[config.mk]
export PLATFORM = asap7
export DESIGN_NAME = seq_arbiter
export DESIGN_NICKNAME = d
export VERILOG_FILES = /design/src/rtl/seq_arbiter.sv
export SDC_FILE = /design/constraint.sdc
export NUM_CORES = 1
export LEC_CHECK = 0
export ABC_AREA = 1
export BUFFER_PORTS_ARGS = -buffer_cell BUFx2_ASAP7_75t_R
export CORE_UTILIZATION = 35
export CORNER = TC
export CTS_BUF_LIST = BUFx2_ASAP7_75t_R BUFx4_ASAP7_75t_R BUFx8_ASAP7_75t_R
export CTS_CLUSTER_SIZE = 40
export DETAILED_ROUTE_END_ITERATION = 10
export GPL_TIMING_DRIVEN = 0
export HOLD_SLACK_MARGIN = 2.0
export SYNTH_ARGS = -nofsm -noshare
export SYNTH_HDL_FRONTEND = slang
export SYNTH_SLANG_ARGS = --single-unit
[constraint.sdc]
# times in ps, capacitances in fF
create_clock -name clk -period 265 [get_ports clk]
set_clock_uncertainty 20 [all_clocks]
set_input_delay 13.25 -clock clk [delete_from_list [all_inputs] [get_ports clk]]
set_output_delay 13.25 -clock clk [all_outputs]
set_load 1 [all_outputs]
[src/rtl/seq_arbiter.sv]
// Round-robin arbiter granting one of four serial requesters a FRAME_LEN-bit
// frame on a shared sequence detector. Define SEQ_ARB_ABORT_EN for early abort.
module seq_arbiter #(
  parameter int FRAME_LEN = 8,
  parameter int CNT_W     = 8
) (
  input  logic             clk,
  input  logic             reset,
  input  logic [3:0]       req,
  input  logic [3:0]       bit_in,
  output logic [3:0]       grant,
  output logic             det_clr,
  output logic             det_x,
  input  logic             det_out,
  output logic [CNT_W-1:0] hit_cnt,
  output logic             done,
  output logic [1:0]       done_id,
  output logic             aborted
);

  typedef enum logic [2:0] {IDLE, CLEAR, STREAM, DRAIN, DONE} state_t;

  localparam logic [7:0] LAST_IDX = 8'(FRAME_LEN - 1);

  state_t           state_reg, state_next;
  logic [1:0]       winner_reg, winner_next;
  logic [1:0]       last_winner_reg, last_winner_next;
  logic [7:0]       bit_cnt_reg, bit_cnt_next;
  logic [CNT_W-1:0] hit_cnt_reg, hit_cnt_next;
  logic [1:0]       rr_pick;
  logic             count_en;
  logic             abort_now;

  // Lowest offset from last_winner+1 wins; scanning downward lets it overwrite.
  always_comb begin
    rr_pick = last_winner_reg + 2'd1;
    for (int i = 4; i >= 1; i--) begin
      if (req[2'(last_winner_reg + 2'(i))]) begin
        rr_pick = last_winner_reg + 2'(i);
      end
    end
  end

  // det_out lags det_x by one cycle, so the first STREAM cycle carries no sample.
  assign count_en = det_out &&
                    (((state_reg == STREAM) && (bit_cnt_reg != 8'd0)) ||
                     (state_reg == DRAIN));

`ifdef SEQ_ARB_ABORT_EN
  logic aborted_reg, aborted_next;

  assign abort_now = (state_reg == STREAM) && !req[winner_reg];

  always_comb begin
    aborted_next = aborted_reg;
    if (state_reg == CLEAR) begin
      aborted_next = 1'b0;
    end else if (abort_now) begin
      aborted_next = 1'b1;
    end
  end

  always_ff @(posedge clk or negedge reset) begin
    if (!reset) begin
      aborted_reg <= 1'b0;
    end else begin
      aborted_reg <= aborted_next;
    end
  end

  assign aborted = (state_reg == DONE) && aborted_reg;
`else
  assign abort_now = 1'b0;
  assign aborted   = 1'b0;
`endif

  always_comb begin
    state_next       = state_reg;
    winner_next      = winner_reg;
    last_winner_next = last_winner_reg;
    bit_cnt_next     = bit_cnt_reg;
    hit_cnt_next     = hit_cnt_reg;
    case (state_reg)
      IDLE: begin
        if (|req) begin
          winner_next  = rr_pick;
          hit_cnt_next = '0;
          state_next   = CLEAR;
        end
      end
      CLEAR: begin
        hit_cnt_next = '0;
        bit_cnt_next = 8'd0;
        state_next   = STREAM;
      end
      STREAM: begin
        bit_cnt_next = bit_cnt_reg + 8'd1;
        if ((bit_cnt_reg == LAST_IDX) || abort_now) begin
          state_next = DRAIN;
        end
      end
      DRAIN: begin
        state_next = DONE;
      end
      DONE: begin
        last_winner_next = winner_reg;
        state_next       = IDLE;
      end
      default: begin
        state_next = IDLE;
      end
    endcase
    if (count_en && (hit_cnt_reg != '1)) begin
      hit_cnt_next = hit_cnt_reg + CNT_W'(1);
    end
  end

  always_ff @(posedge clk or negedge reset) begin
    if (!reset) begin
      state_reg       <= IDLE;
      winner_reg      <= 2'd0;
      last_winner_reg <= 2'd3;
      bit_cnt_reg     <= 8'd0;
      hit_cnt_reg     <= '0;
    end else begin
      state_reg       <= state_next;
      winner_reg      <= winner_next;
      last_winner_reg <= last_winner_next;
      bit_cnt_reg     <= bit_cnt_next;
      hit_cnt_reg     <= hit_cnt_next;
    end
  end

  // Outputs decode straight from state so reset drops them without a clock.
  generate
    for (genvar gi = 0; gi < 4; gi++) begin : g_grant
      assign grant[gi] = (state_reg == STREAM) && (winner_reg == 2'(gi));
    end
  endgenerate

  assign det_x   = (state_reg == STREAM) ? bit_in[winner_reg] : 1'b0;
  assign det_clr = (state_reg == CLEAR);
  assign done    = (state_reg == DONE);
  assign done_id = (state_reg == DONE) ? winner_reg : 2'd0;
  assign hit_cnt = hit_cnt_reg;

endmodule

Word-level counts from Yosys, hierarchy flattened
Index checks and enable logic that the tools add are counted.
{"block": "op_classes", "mul": 0, "magnitude_cmp": 5, "n_shift": 0, "reduce_logical": 17, "div": 0, "bitwise": 0, "eq_ne": 12, "mux": 23, "add_sub_neg": 5}
{"op": "8-bit one-hot mux with 2 select lines", "count": 2}
{"op": "8-bit by 1-bit adder with 8-bit output (second input constant)", "count": 2}
{"op": "8-bit two-way mux", "count": 2}
{"op": "2-bit by 3-bit < comparator with 1-bit output (second input constant)", "count": 5}
{"op": "3-bit one-hot mux with 4 select lines", "count": 1}
{"op": "1-bit binary-select mux with 2-bit select", "count": 5}
{"op": "2-bit two-way mux", "count": 5}
{"op": "8-bit by 3-bit equality test with 1-bit output (second input constant)", "count": 1}
{"op": "8-bit != test (second input constant)", "count": 1}
{"op": "8-bit nonzero test", "count": 1}
{"op": "1-bit logical AND", "count": 7}
{"op": "3-bit by 2-bit equality test with 1-bit output (second input constant)", "count": 2}
{"op": "1-bit two-way mux", "count": 6}
{"op": "3-bit two-way mux", "count": 2}
{"op": "2-bit AND reduction", "count": 3}
{"op": "2-bit adder (second input constant)", "count": 2}
{"op": "2-bit equality test (second input constant)", "count": 2}
{"op": "4-bit OR reduction", "count": 1}
{"op": "3-bit by 1-bit equality test with 1-bit output (second input constant)", "count": 1}
{"op": "3-bit equality test (second input constant)", "count": 1}
{"op": "3-bit logical NOT", "count": 1}
{"op": "3-bit != test (second input constant)", "count": 1}
{"op": "3-bit nonzero test", "count": 1}
{"op": "2-bit by 1-bit adder with 2-bit output (second input constant)", "count": 1}
{"op": "other kinds (6)", "count": 6}
{"block": "word_totals", "out_inout_bits": 18, "word_cells": 67, "mem_count": 0, "ramBits": 0, "rom_bits": 0, "inputBits": 11, "latchBits": 0, "reg_bits": 23}

Depth between registers and ports, before layout
Gate-level depths: netlist of the first run.
{"block": "depth", "ltp_word": 7, "depth_mapped": 9, "mapped_depth_nobuf": 9}

Worst setup path after synthesis of the first run
No wires, ideal clock.
{"block": "synth_path", "kind": "register -> register", "start": "reg hit_cnt_reg[1] (netlist: hit_cnt[1])", "end": "reg hit_cnt_reg[3] (netlist: hit_cnt[3])", "period_less_slack_ps": 298.5, "n_path_buf": 0, "setup_ps": 28.2, "stages_incl_launch_ff": 10, "setup_slack_ps": -33.5, "arrival_ps": 250.4, "cell_sequence": "DFFASRHQNx1 -> NOR2x1 -> NAND2x1 -> NOR2x1 -> NAND2x1 -> NOR2x1 -> NAND2x1 -> OAI21x1 -> NAND2x2 -> OAI21x1"}
{"block": "synth_between", "elab_chain_cells": 4, "word_cells_on_any_way": 7, "cone_classes": "add/sub: 1; eq/ne: 2; mux: 1; reduce/logical: 3"}
{"element": "start: declaration", "line_no": "29", "text": "logic [CNT_W-1:0] hit_cnt_reg, hit_cnt_next;"}
{"element": "start signal: assignment", "line_no": "130", "text": "hit_cnt_reg <= hit_cnt_next;"}
{"element": "parallel branches: the longest is 4 deep, another holds 8-bit by 1-bit adder with 8-bit output"}
Several ways; the timed one is not identified.
A chain may end at the register's enable or synchronous reset.

Final worst setup path of the first run
{"block": "layout_path", "start": "reg hit_cnt_reg[1] (netlist: hit_cnt[1])", "end": "reg hit_cnt_reg[0] (netlist: hit_cnt[0])"}
{"block": "layout_between", "elab_chain_cells": 4, "word_cells_on_any_way": 6, "cone_classes": "eq/ne: 2; mux: 1; reduce/logical: 3"}
{"element": "8-bit != test *", "line_no": "113", "text": "if (count_en && (hit_cnt_reg != '1)) begin"}
{"element": "1-bit logical AND *", "line_no": "113"}
{"element": "3-bit != test (no line) or 3-bit nonzero test (tied branches)"}
{"element": "2-bit AND reduction (no line)"}
Every way passes the cells marked *; elsewhere a longest branch is shown, timed or not.

==> results.cfg, run 1 <==
[cts]
numCtsBuffers = 3
h-tree-depth = 1
clk_latency_ps = 49
cts_root_buffer = BUFx2
cts_tree = built
clkTransAtPathRegs_ps = 41
cts_sinks = 23
cts_max_path_buffers = 2

[logic_synthesis]
synth-seq-cells = 23
post_synth_instance_area_um2 = 23.6
ys.flop_type = DFFASRHQNx1
synth_most_common_cell = INVx1
yosysTopAreaCellShare_pct = 36.9
synthArstFlopShare_pct = 100
synth_top_area_cell = DFFASRHQNx1
ys_types = 25
synthCells = 185
ys_warn_count = 1
avgSynthCellArea_um2 = 0.128
ys_seq_area_share_pct = 36.9
synthTopCellsByCount = 32 x INVx1, 27 x NAND2x1, 23 x DFFASRHQNx1
yosys-top-cells-area = DFFASRHQNx1 37%, NAND2x1 10%, NOR2x1 7.4%

[placed_design]
dpl_cell_area_um2 = 28.4
gp_congestion = 0.506
dp_hpwl_um = 316
dp_slack_ps = -54.8
io_buffers = 27

[flow_run]
drv_cap = 0

[finish]
syn2layout_area_growth_pct = 41.5
fin_area_um2 = 33.5
drive_gt1_share_pct = 42.2
nNetsFinal = 289
post-route-util_pct = 50.7
diodes = 0

[global_route]
grt_pass1_vias = 1745
track_usage_pct = 5.36
grt_pass1_wl_um = 736
grt_overflow_total = 0
grt_max_degree = 24

[hold_path]
hold_path_end = winner_reg[1]
hold_path_class = primary input to flip-flop
hp-start = req[2]
hold_depth = 6

[critical_path]
critPathBufInv = 0
cp.arrival_ps = 311
worstPathCellList = NOR2x1 > NAND2x1 > NOR2x1 > NAND2x1 > NOR2x2 > NAND2x2 > OAI21x1 > NAND2x2 > AOI21x1
slowest_stage = DFFASRHQNx1
reg2reg_from = hit_cnt[1]
worstSetupPathType = flip-flop to flip-flop
crit_family = simple AND/OR/NAND/NOR gates
end_kind = flip-flop
cp.required_ps = 295
worst-path-max-fanout = 7
start_kind = flip-flop
cp_slowest_stage_delay_ps = 69
r2r_cells = 9
r2r-end = hit_cnt[0]
reg2reg_slack_ps = -15
cp-startpoint = hit_cnt[1]

[floorplan]
die_area_um2 = 104
num_rows = 30
die_width_um = 10.2
coreArea_um2 = 66.0
ios = 29
dieHeight_um = 10.2
initial_utilization_pct = 35.8

[timing]
setup_viol = 12
setup_slack_ps = -15.1
rsz0062_at_grt = yes
hold_violations = 0
fmax_ghz = 3.57
tightest_slew_ps = 110
final-max-slew-violation-count = 0
period_share_pct = 106
hold_slack_ps = 9.54
layout_min_cycle_time_ps = 280
relSlewSlack_pct = 65.7

[route]
firstDrtPassIters = 3
vias_per_cell = 5.48
drt_iter0_drc = 12
wl_per_cell_um = 1.26
drc = 0
routed_wl_um = 426
vias = 1847
drt.antenna.violating_nets = 0

[power]
p_leak_nw = 26.9
peakVddDrop_mv = 4.04
powerDensity_nw_per_um2 = 19400

[status]
violations = setup timing
run_status = finished with violations
worst max path at each step:
stage	end	slack [ps]	depth (start not counted)
6_report	hit_cnt[0]	-15	9
5_1_grt	hit_cnt[0]	-29	9
4_1_cts	hit_cnt[0]	-20	9
3_5_place_dp	hit_cnt[0]	-55	7
3_3_place_gp	hit_cnt[1]	-54	7
2_1_floorplan	hit_cnt[3]	-31	9
power breakdown:
part           switching [mW]  total [mW]  leakage, nW  internal (mW)
clock                  0.0314      0.0442        0.256         0.0128
combinational           0.243       0.459         23.1          0.217
sequential             0.0266       0.144         3.54          0.117
total                   0.301       0.647         26.9          0.347
metal layers:
metal / share of wire (%) / GRT usage, % / vias up / routed length, um
M7: 0 / 0 / - / 0
M6: 0 / 0 / 0 / 0
M5: 4.9 / 1.88 / 0 / 21
M4: 5.2 / 1.28 / 23 / 22
M3: 48 / 10.5 / 60 / 205
M2: 42 / 12.5 / 1015 / 177
M1: - / - / 749 / -
through the flow:
step	total power [mW]	cells	TNS, ps
after CTS	0.617	330	-162
after detailed placement	0.498	294	-533
after floorplan	0.449	207	-235
after global routing	0.677	337	-273
after global placement	0.498	294	-517
final	0.647	337	-119
repair_timing:
action                                 4_1_cts  5_1_grt
pin swaps                                   12        8
cloned                                       0        0
endpoints found under the hold margin       27        0
resized for setup                           16       17
hold buffers                                10        0
setup buffers                               23        7
setup endpoints to repair                   21       23
worst min-delay path, stage by stage:
cell	delay [ps]
BUFx2	18
NAND2x1	15
AOI21x1	16
AOI21x1	9
AO21x1	19
AOI22x1	9
layout make-up:
cell class                 count  area, um^2
tap                           60        1.75
fill                         380        32.6
sequential                    23        8.72
inverter                      33        1.59
timing repair buffer          67        5.57
buffer                         2       0.219
multi-input combinational    124        14.3
clock buffer                   3       0.219
clock inverter                 1      0.0583
tie                           24        1.05
kinds of logic after synthesis:
| logic type | synth area share (%) |
|---|---|
| flops | 36.9 |
| simple gates | 29.5 |
| xor+xnor | 5.43 |
| other cells | 0.370 |
| compound gates | 20.8 |
| buf+inv | 7.09 |
placed cells by master, fill, tap and decap left out, drive strengths merged:
cell type	Yosys	routed
OAI21	13	13
AND2	8	8
OAI22	2	2
OR4	2	2
AND4	1	1
XOR2	7	7
AO21	9	9
TIEHI	1	23
AOI21	9	9
OA21	5	5
TIELO	1	1
INV	33	34
NAND2	29	29
DFFASRHQN	23	23
AND3	3	3
OR3	3	3
AOI22	2	2
NAND3	6	6
BUF	3	72
AO32	4	4
XNOR2	1	1
NOR2	20	20
Note: power is estimated with default switching activity, not from simulation.
==> run 2, diff against run 1 <==
--- a/config.mk
+++ b/config.mk
@@ -8,4 +8,5 @@
 export ABC_AREA = 1
 export BUFFER_PORTS_ARGS = -buffer_cell BUFx2_ASAP7_75t_R
+export CORE_MARGIN = 1
 export CORE_UTILIZATION = 35
 export CORNER = TC
--- a/constraint.sdc
+++ b/constraint.sdc
@@ -4,3 +4,3 @@
 set_input_delay 13.25 -clock clk [delete_from_list [all_inputs] [get_ports clk]]
 set_output_delay 13.25 -clock clk [all_outputs]
-set_load 1 [all_outputs]
+set_load 0.5 [all_outputs]
==> run 2 against run 1 <==
- the flow still finishes with violations (setup timing)
- first-iteration DRC count increased by 33%
- worst setup slack barely moved
- routed wire length rose by 0.47%
- combinational power is 1% lower
- via count unchanged
- critical endpoint unchanged
- worst hold slack about the same
- core utilization decreased by 0.18 points
- register-to-register slack about the same
==> results.cfg, run 2 (synthesis results as in run 1) <==
[status]
run_status = finished with violations
violations = setup timing

[route]
routed_wl_um = 428
drt.antenna.violating_nets = 0
wl_m2_um = 179
routed.top_layer = M5
vias_per_cell = 5.48
firstDrtPassIters = 3
drt_iter0_drc = 16
vias = 1847
wl_m3_um = 205
drc = 0
wl_m4_um = 22
wl_per_cell_um = 1.27

[cts]
h-tree-depth = 1
clk_latency_ps = 49
cts_sinks = 23
clkTransAtPathRegs_ps = 41
cts_tree = built
cts_root_buffer = BUFx2
numCtsBuffers = 3
cts_max_path_buffers = 2

[finish]
drive_gt1_share_pct = 42.2
nNetsFinal = 289
diodes = 0
syn2layout_area_growth_pct = 41.0
final_cell_mix = 36 x BUFx2, 32 x BUFx3, 27 x INVx1, 23 x DFFASRHQNx1, 23 x TIEHIx1
final_common_cell = BUFx2

[power]
p_leak_nw = 26.6
p_clk_share_pct = 6.9
intPower_uw = 345
power_frac_seq_pct = 22.4
peakVddDrop_mv = 4.02
power.switching_uw = 297
swShare_pct = 46.2
powerDensity_nw_per_um2 = 19300
combPwrFrac_pct = 70.7

[critical_path]
worst-path-max-fanout = 7
worstPathCellList = NOR2x1 > NAND2x1 > NOR2x1 > NAND2x1 > NOR2x2 > NAND2x2 > OAI21x1 > NAND2x2 > AOI21x1
critPathBufInv = 0
end_kind = flip-flop
worstSetupPathType = flip-flop to flip-flop
start_kind = flip-flop
slowest_stage = DFFASRHQNx1
cp_slowest_stage_delay_ps = 69
crit_family = simple AND/OR/NAND/NOR gates
cp.arrival_ps = 311
cp.required_ps = 295

[timing]
final-max-slew-violation-count = 0
fmax_ghz = 3.57
hold_violations = 0
setup_tns_ps = -116
period_share_pct = 106
setup_viol = 12
layout_min_cycle_time_ps = 280
rsz0062_at_grt = yes
tightest_slew_ps = 109
setup_slack_ps = -15.1
relSlewSlack_pct = 65.8
hold_slack_ps = 9.57

[global_route]
grt_pass1_vias = 1746
grt_pass1_wl_um = 737
track_usage_pct = 5.36
grt_max_degree = 24
grt_overflow_total = 0

[floorplan]
dieHeight_um = 10.2
coreArea_um2 = 66.0
initial_utilization_pct = 35.8
num_rows = 30
die_width_um = 10.2
ios = 29
die_area_um2 = 104

[placed_design]
io_buffers = 27
gp_congestion = 0.506
dp_hpwl_um = 316

[flow_run]
drv_cap = 0

[hold_path]
hold_path_class = primary input to flip-flop
run 2: final timing paths:
kind	from	end	slack, ps	cells after the start
max	hit_cnt[1]	hit_cnt[0]	-15	9
min	req[1]	winner_reg[1]	10	6
max reg2reg	hit_cnt[1]	hit_cnt[0]	-15	9
min reg2reg	hit_cnt[6]	hit_cnt[6]	35	1
max in group asynchronous	reset	last_winner_reg[0]	156	5
min in group asynchronous	reset	hit_cnt[6]	14	5
run 2: power groups by stage:
stage / logic [mW] / clock network (mW) / registers (mW)
floorplan: 0.291 / 0 / 0.154
global placement: 0.337 / 0 / 0.158
detailed placement: 0.337 / 0 / 0.158
CTS: 0.422 / 0.0459 / 0.146
global route: 0.477 / 0.0487 / 0.146
finish: 0.454 / 0.0442 / 0.144
run 2: layout make-up:
class / instances / area [um^2]
inverters: 33 / 1.59
clock inverters: 1 / 0.0583
plain buffers: 2 / 0.219
flip-flops and latches: 23 / 8.72
tie cells: 24 / 1.05
clock buffers: 3 / 0.219
multi-input cells: 124 / 14.2
fillers: 379 / 32.7
repair buffers: 67 / 5.57
well taps: 60 / 1.75
run 2: what timing repair did:
item / CTS / global route
pin swaps: 12 / 7
hold buffers: 10 / 0
setup buffers: 23 / 7
gates resized for setup: 16 / 15
hold endpoints to repair: 27 / 0
endpoints found under the setup margin: 21 / 23
run 2: layer usage:
layer,track usage [%],vias up
M1,-,749
M2,12.5,1015
M3,10.5,60
M4,1.28,23
M5,1.88,0
M6,0,0
M7,0,-
run 2: through the flow:
step / total power, mW / std cells / utilization (%) / worst slack (ps) / instance area, um^2
after detailed placement: 0.495 / 294 / 43.1 / -54.8 / 28.4
after global routing: 0.672 / 337 / 50.5 / -28.6 / 33.3
final: 0.642 / 337 / 50.5 / -15.1 / 33.3
after CTS: 0.614 / 330 / 48.4 / -20.1 / 32.0
after global placement: 0.495 / 294 / 43.1 / -53.9 / 28.4
after floorplan: 0.446 / 207 / - / -30.7 / 24.7
run 2: worst register-to-register path, delay by kind of cell, from the launching register on:
kind | cells | stage delay, ps
compound gates | 2 | 35
flops | 1 | 69
simple gates | 7 | 157
==> run 3, diff against run 2 <==
CAP_MARGIN = 20   (was not set)
CTS_BUF_LIST = not set   (was BUFx2_ASAP7_75t_R BUFx4_ASAP7_75t_R BUFx8_ASAP7_75t_R)
==> run 3 against run 2 <==
- the run still ends with setup timing unresolved
- first-iteration DRC count fell by 44%
- maximum frequency did not move
- core utilization rose by 0.22 points
- sequential cell count did not move
- register-to-register slack barely moved
- non-clock buffer count did not move
- via count rose by 0.32%
- worst hold slack got worse by 0.47 ps
==> results.cfg, run 3 (synthesis results as in run 1) <==
[critical_path]
start_kind = flip-flop
end_kind = flip-flop
worstSetupPathType = flip-flop to flip-flop
worst-path-max-fanout = 7
cp.arrival_ps = 311
cp.required_ps = 295

[finish]
drive_gt1_share_pct = 42.2
nFillCells = 379
multi_input_area_um2 = 14.2
fin_area_um2 = 33.5
final_common_cell = BUFx2
seq_area_um2 = 8.72
final_cell_mix = 36 x BUFx2, 32 x BUFx3, 27 x INVx1, 23 x DFFASRHQNx1, 23 x TIEHIx1
syn2layout_area_growth_pct = 41.6
diodes = 0
nNetsFinal = 289

[status]
run_status = finished with violations
violations = setup timing

[route]
drt_iter0_drc = 9
drc = 0
vias_per_cell = 5.50
drt.antenna.violating_nets = 0
vias = 1853
firstDrtPassIters = 3
routed_wl_um = 429
wl_per_cell_um = 1.27

[power]
p_leak_nw = 26.9
combPwrFrac_pct = 69.1
peakVddDrop_mv = 4.02
power.switching_uw = 297
swShare_pct = 45.2
powerDensity_nw_per_um2 = 19600
power_frac_seq_pct = 21.9
p_clk_share_pct = 9.0
power_uw = 657
intPower_uw = 360

[timing]
tightest_slew_ps = 110
setup_slack_ps = -15.1
setup_viol = 12
relSlewSlack_pct = 65.6
fmax_ghz = 3.57
rsz0062_at_grt = yes
final-max-slew-violation-count = 0
hold_violations = 0
period_share_pct = 106
layout_min_cycle_time_ps = 280

[global_route]
track_usage_pct = 5.36
grt_pass1_wl_um = 736
grt_pass1_vias = 1746
grt_max_degree = 24
grt_overflow_total = 0

[cts]
clk_latency_ps = 49
numCtsBuffers = 3
cts_tree = built
cts_max_path_buffers = 2
h-tree-depth = 1
clkTransAtPathRegs_ps = 41
cts_sinks = 23
cts_root_buffer = BUFx2

[floorplan]
dieHeight_um = 10.2
die_width_um = 10.2
num_rows = 30
ios = 29
die_area_um2 = 104
initial_utilization_pct = 35.8
coreArea_um2 = 66.0

[placed_design]
io_buffers = 27
gp_congestion = 0.506
dpl_cell_area_um2 = 28.4
dp_hpwl_um = 316

[flow_run]
drv_cap = 0

[hold_path]
hold_path_class = primary input to flip-flop
run 3: cell types whose count changed in the layout (fill, tap and decap cells not counted), sizes merged:
| cell | before | now |
|---|---|---|
| BUF | 72 | 73 |
| INV | 34 | 33 |
run 3: through the flow:
stage | hold slack, ps | setup slack, ps | cells | TNS [ps] | utilization [%]
after floorplan | -33.4 | -30.7 | 207 | -235 | -
after global placement | 14.0 | -53.9 | 294 | -517 | 43.1
after detailed placement | 14.3 | -54.8 | 294 | -533 | 43.1
after CTS | 7.77 | -20.1 | 330 | -158 | 48.6
after global routing | 8.09 | -28.6 | 337 | -271 | 50.7
final | 9.10 | -15.1 | 337 | -115 | 50.7
run 3: path summary, 6_finish.rpt:
path                       startpoint                 end  slack (ps)  cells past startpoint
hold reg to reg            hit_cnt[6]          hit_cnt[6]          35                      1
max in group asynchronous       reset  last_winner_reg[0]         156                      5
setup reg to reg           hit_cnt[1]          hit_cnt[0]         -15                      9
min in group asynchronous       reset          hit_cnt[6]          14                      5
setup / recovery           hit_cnt[1]          hit_cnt[0]         -15                      9
hold / removal                 req[1]       winner_reg[1]           9                      6
run 3: what timing repair did:
item / 4_1_cts / 5_1_grt
hold endpoints to repair: 27 / 0
resized for setup: 16 / 15
setup buffers: 23 / 7
pin swaps: 12 / 7
hold buffers: 10 / 0
endpoints found under the setup margin: 21 / 23
run 3: worst max-delay path: stages, from the launching register on:
cell	delay, ps
DFFASRHQNx1	69
NOR2x1	20
NAND2x1	19
NOR2x1	16
NAND2x1	27
NOR2x2	24
NAND2x2	19
OAI21x1	19
NAND2x2	32
AOI21x1	15
run 3: power groups by stage:
stage | sequential (mW) | clock [mW] | combinational (mW)
final | 0.144 | 0.0592 | 0.454
after global routing | 0.146 | 0.0633 | 0.477
after CTS | 0.146 | 0.0607 | 0.422
after detailed placement | 0.158 | 0 | 0.337
after global placement | 0.158 | 0 | 0.337
after floorplan | 0.154 | 0 | 0.291
run 3: layout make-up:
cell class	instances	area share, %
multi-input combinational	124	42.3
clock buffer	4	1.26
inverter	33	4.75
sequential	23	26.0
timing repair buffer	67	16.6
buffer	2	0.653
tap	60	5.22
tie	24	3.13
run 3: metal layers:
metal	vias to the layer above	wire length (um)	GRT usage, %	part of all wire (%)
M4	23	22	1.28	5.1
M3	62	206	10.5	48
M6	0	0	0	0
M7	-	0	0	0
M2	1019	178	12.5	41
M5	0	21	1.88	4.9
M1	749	-	-	-
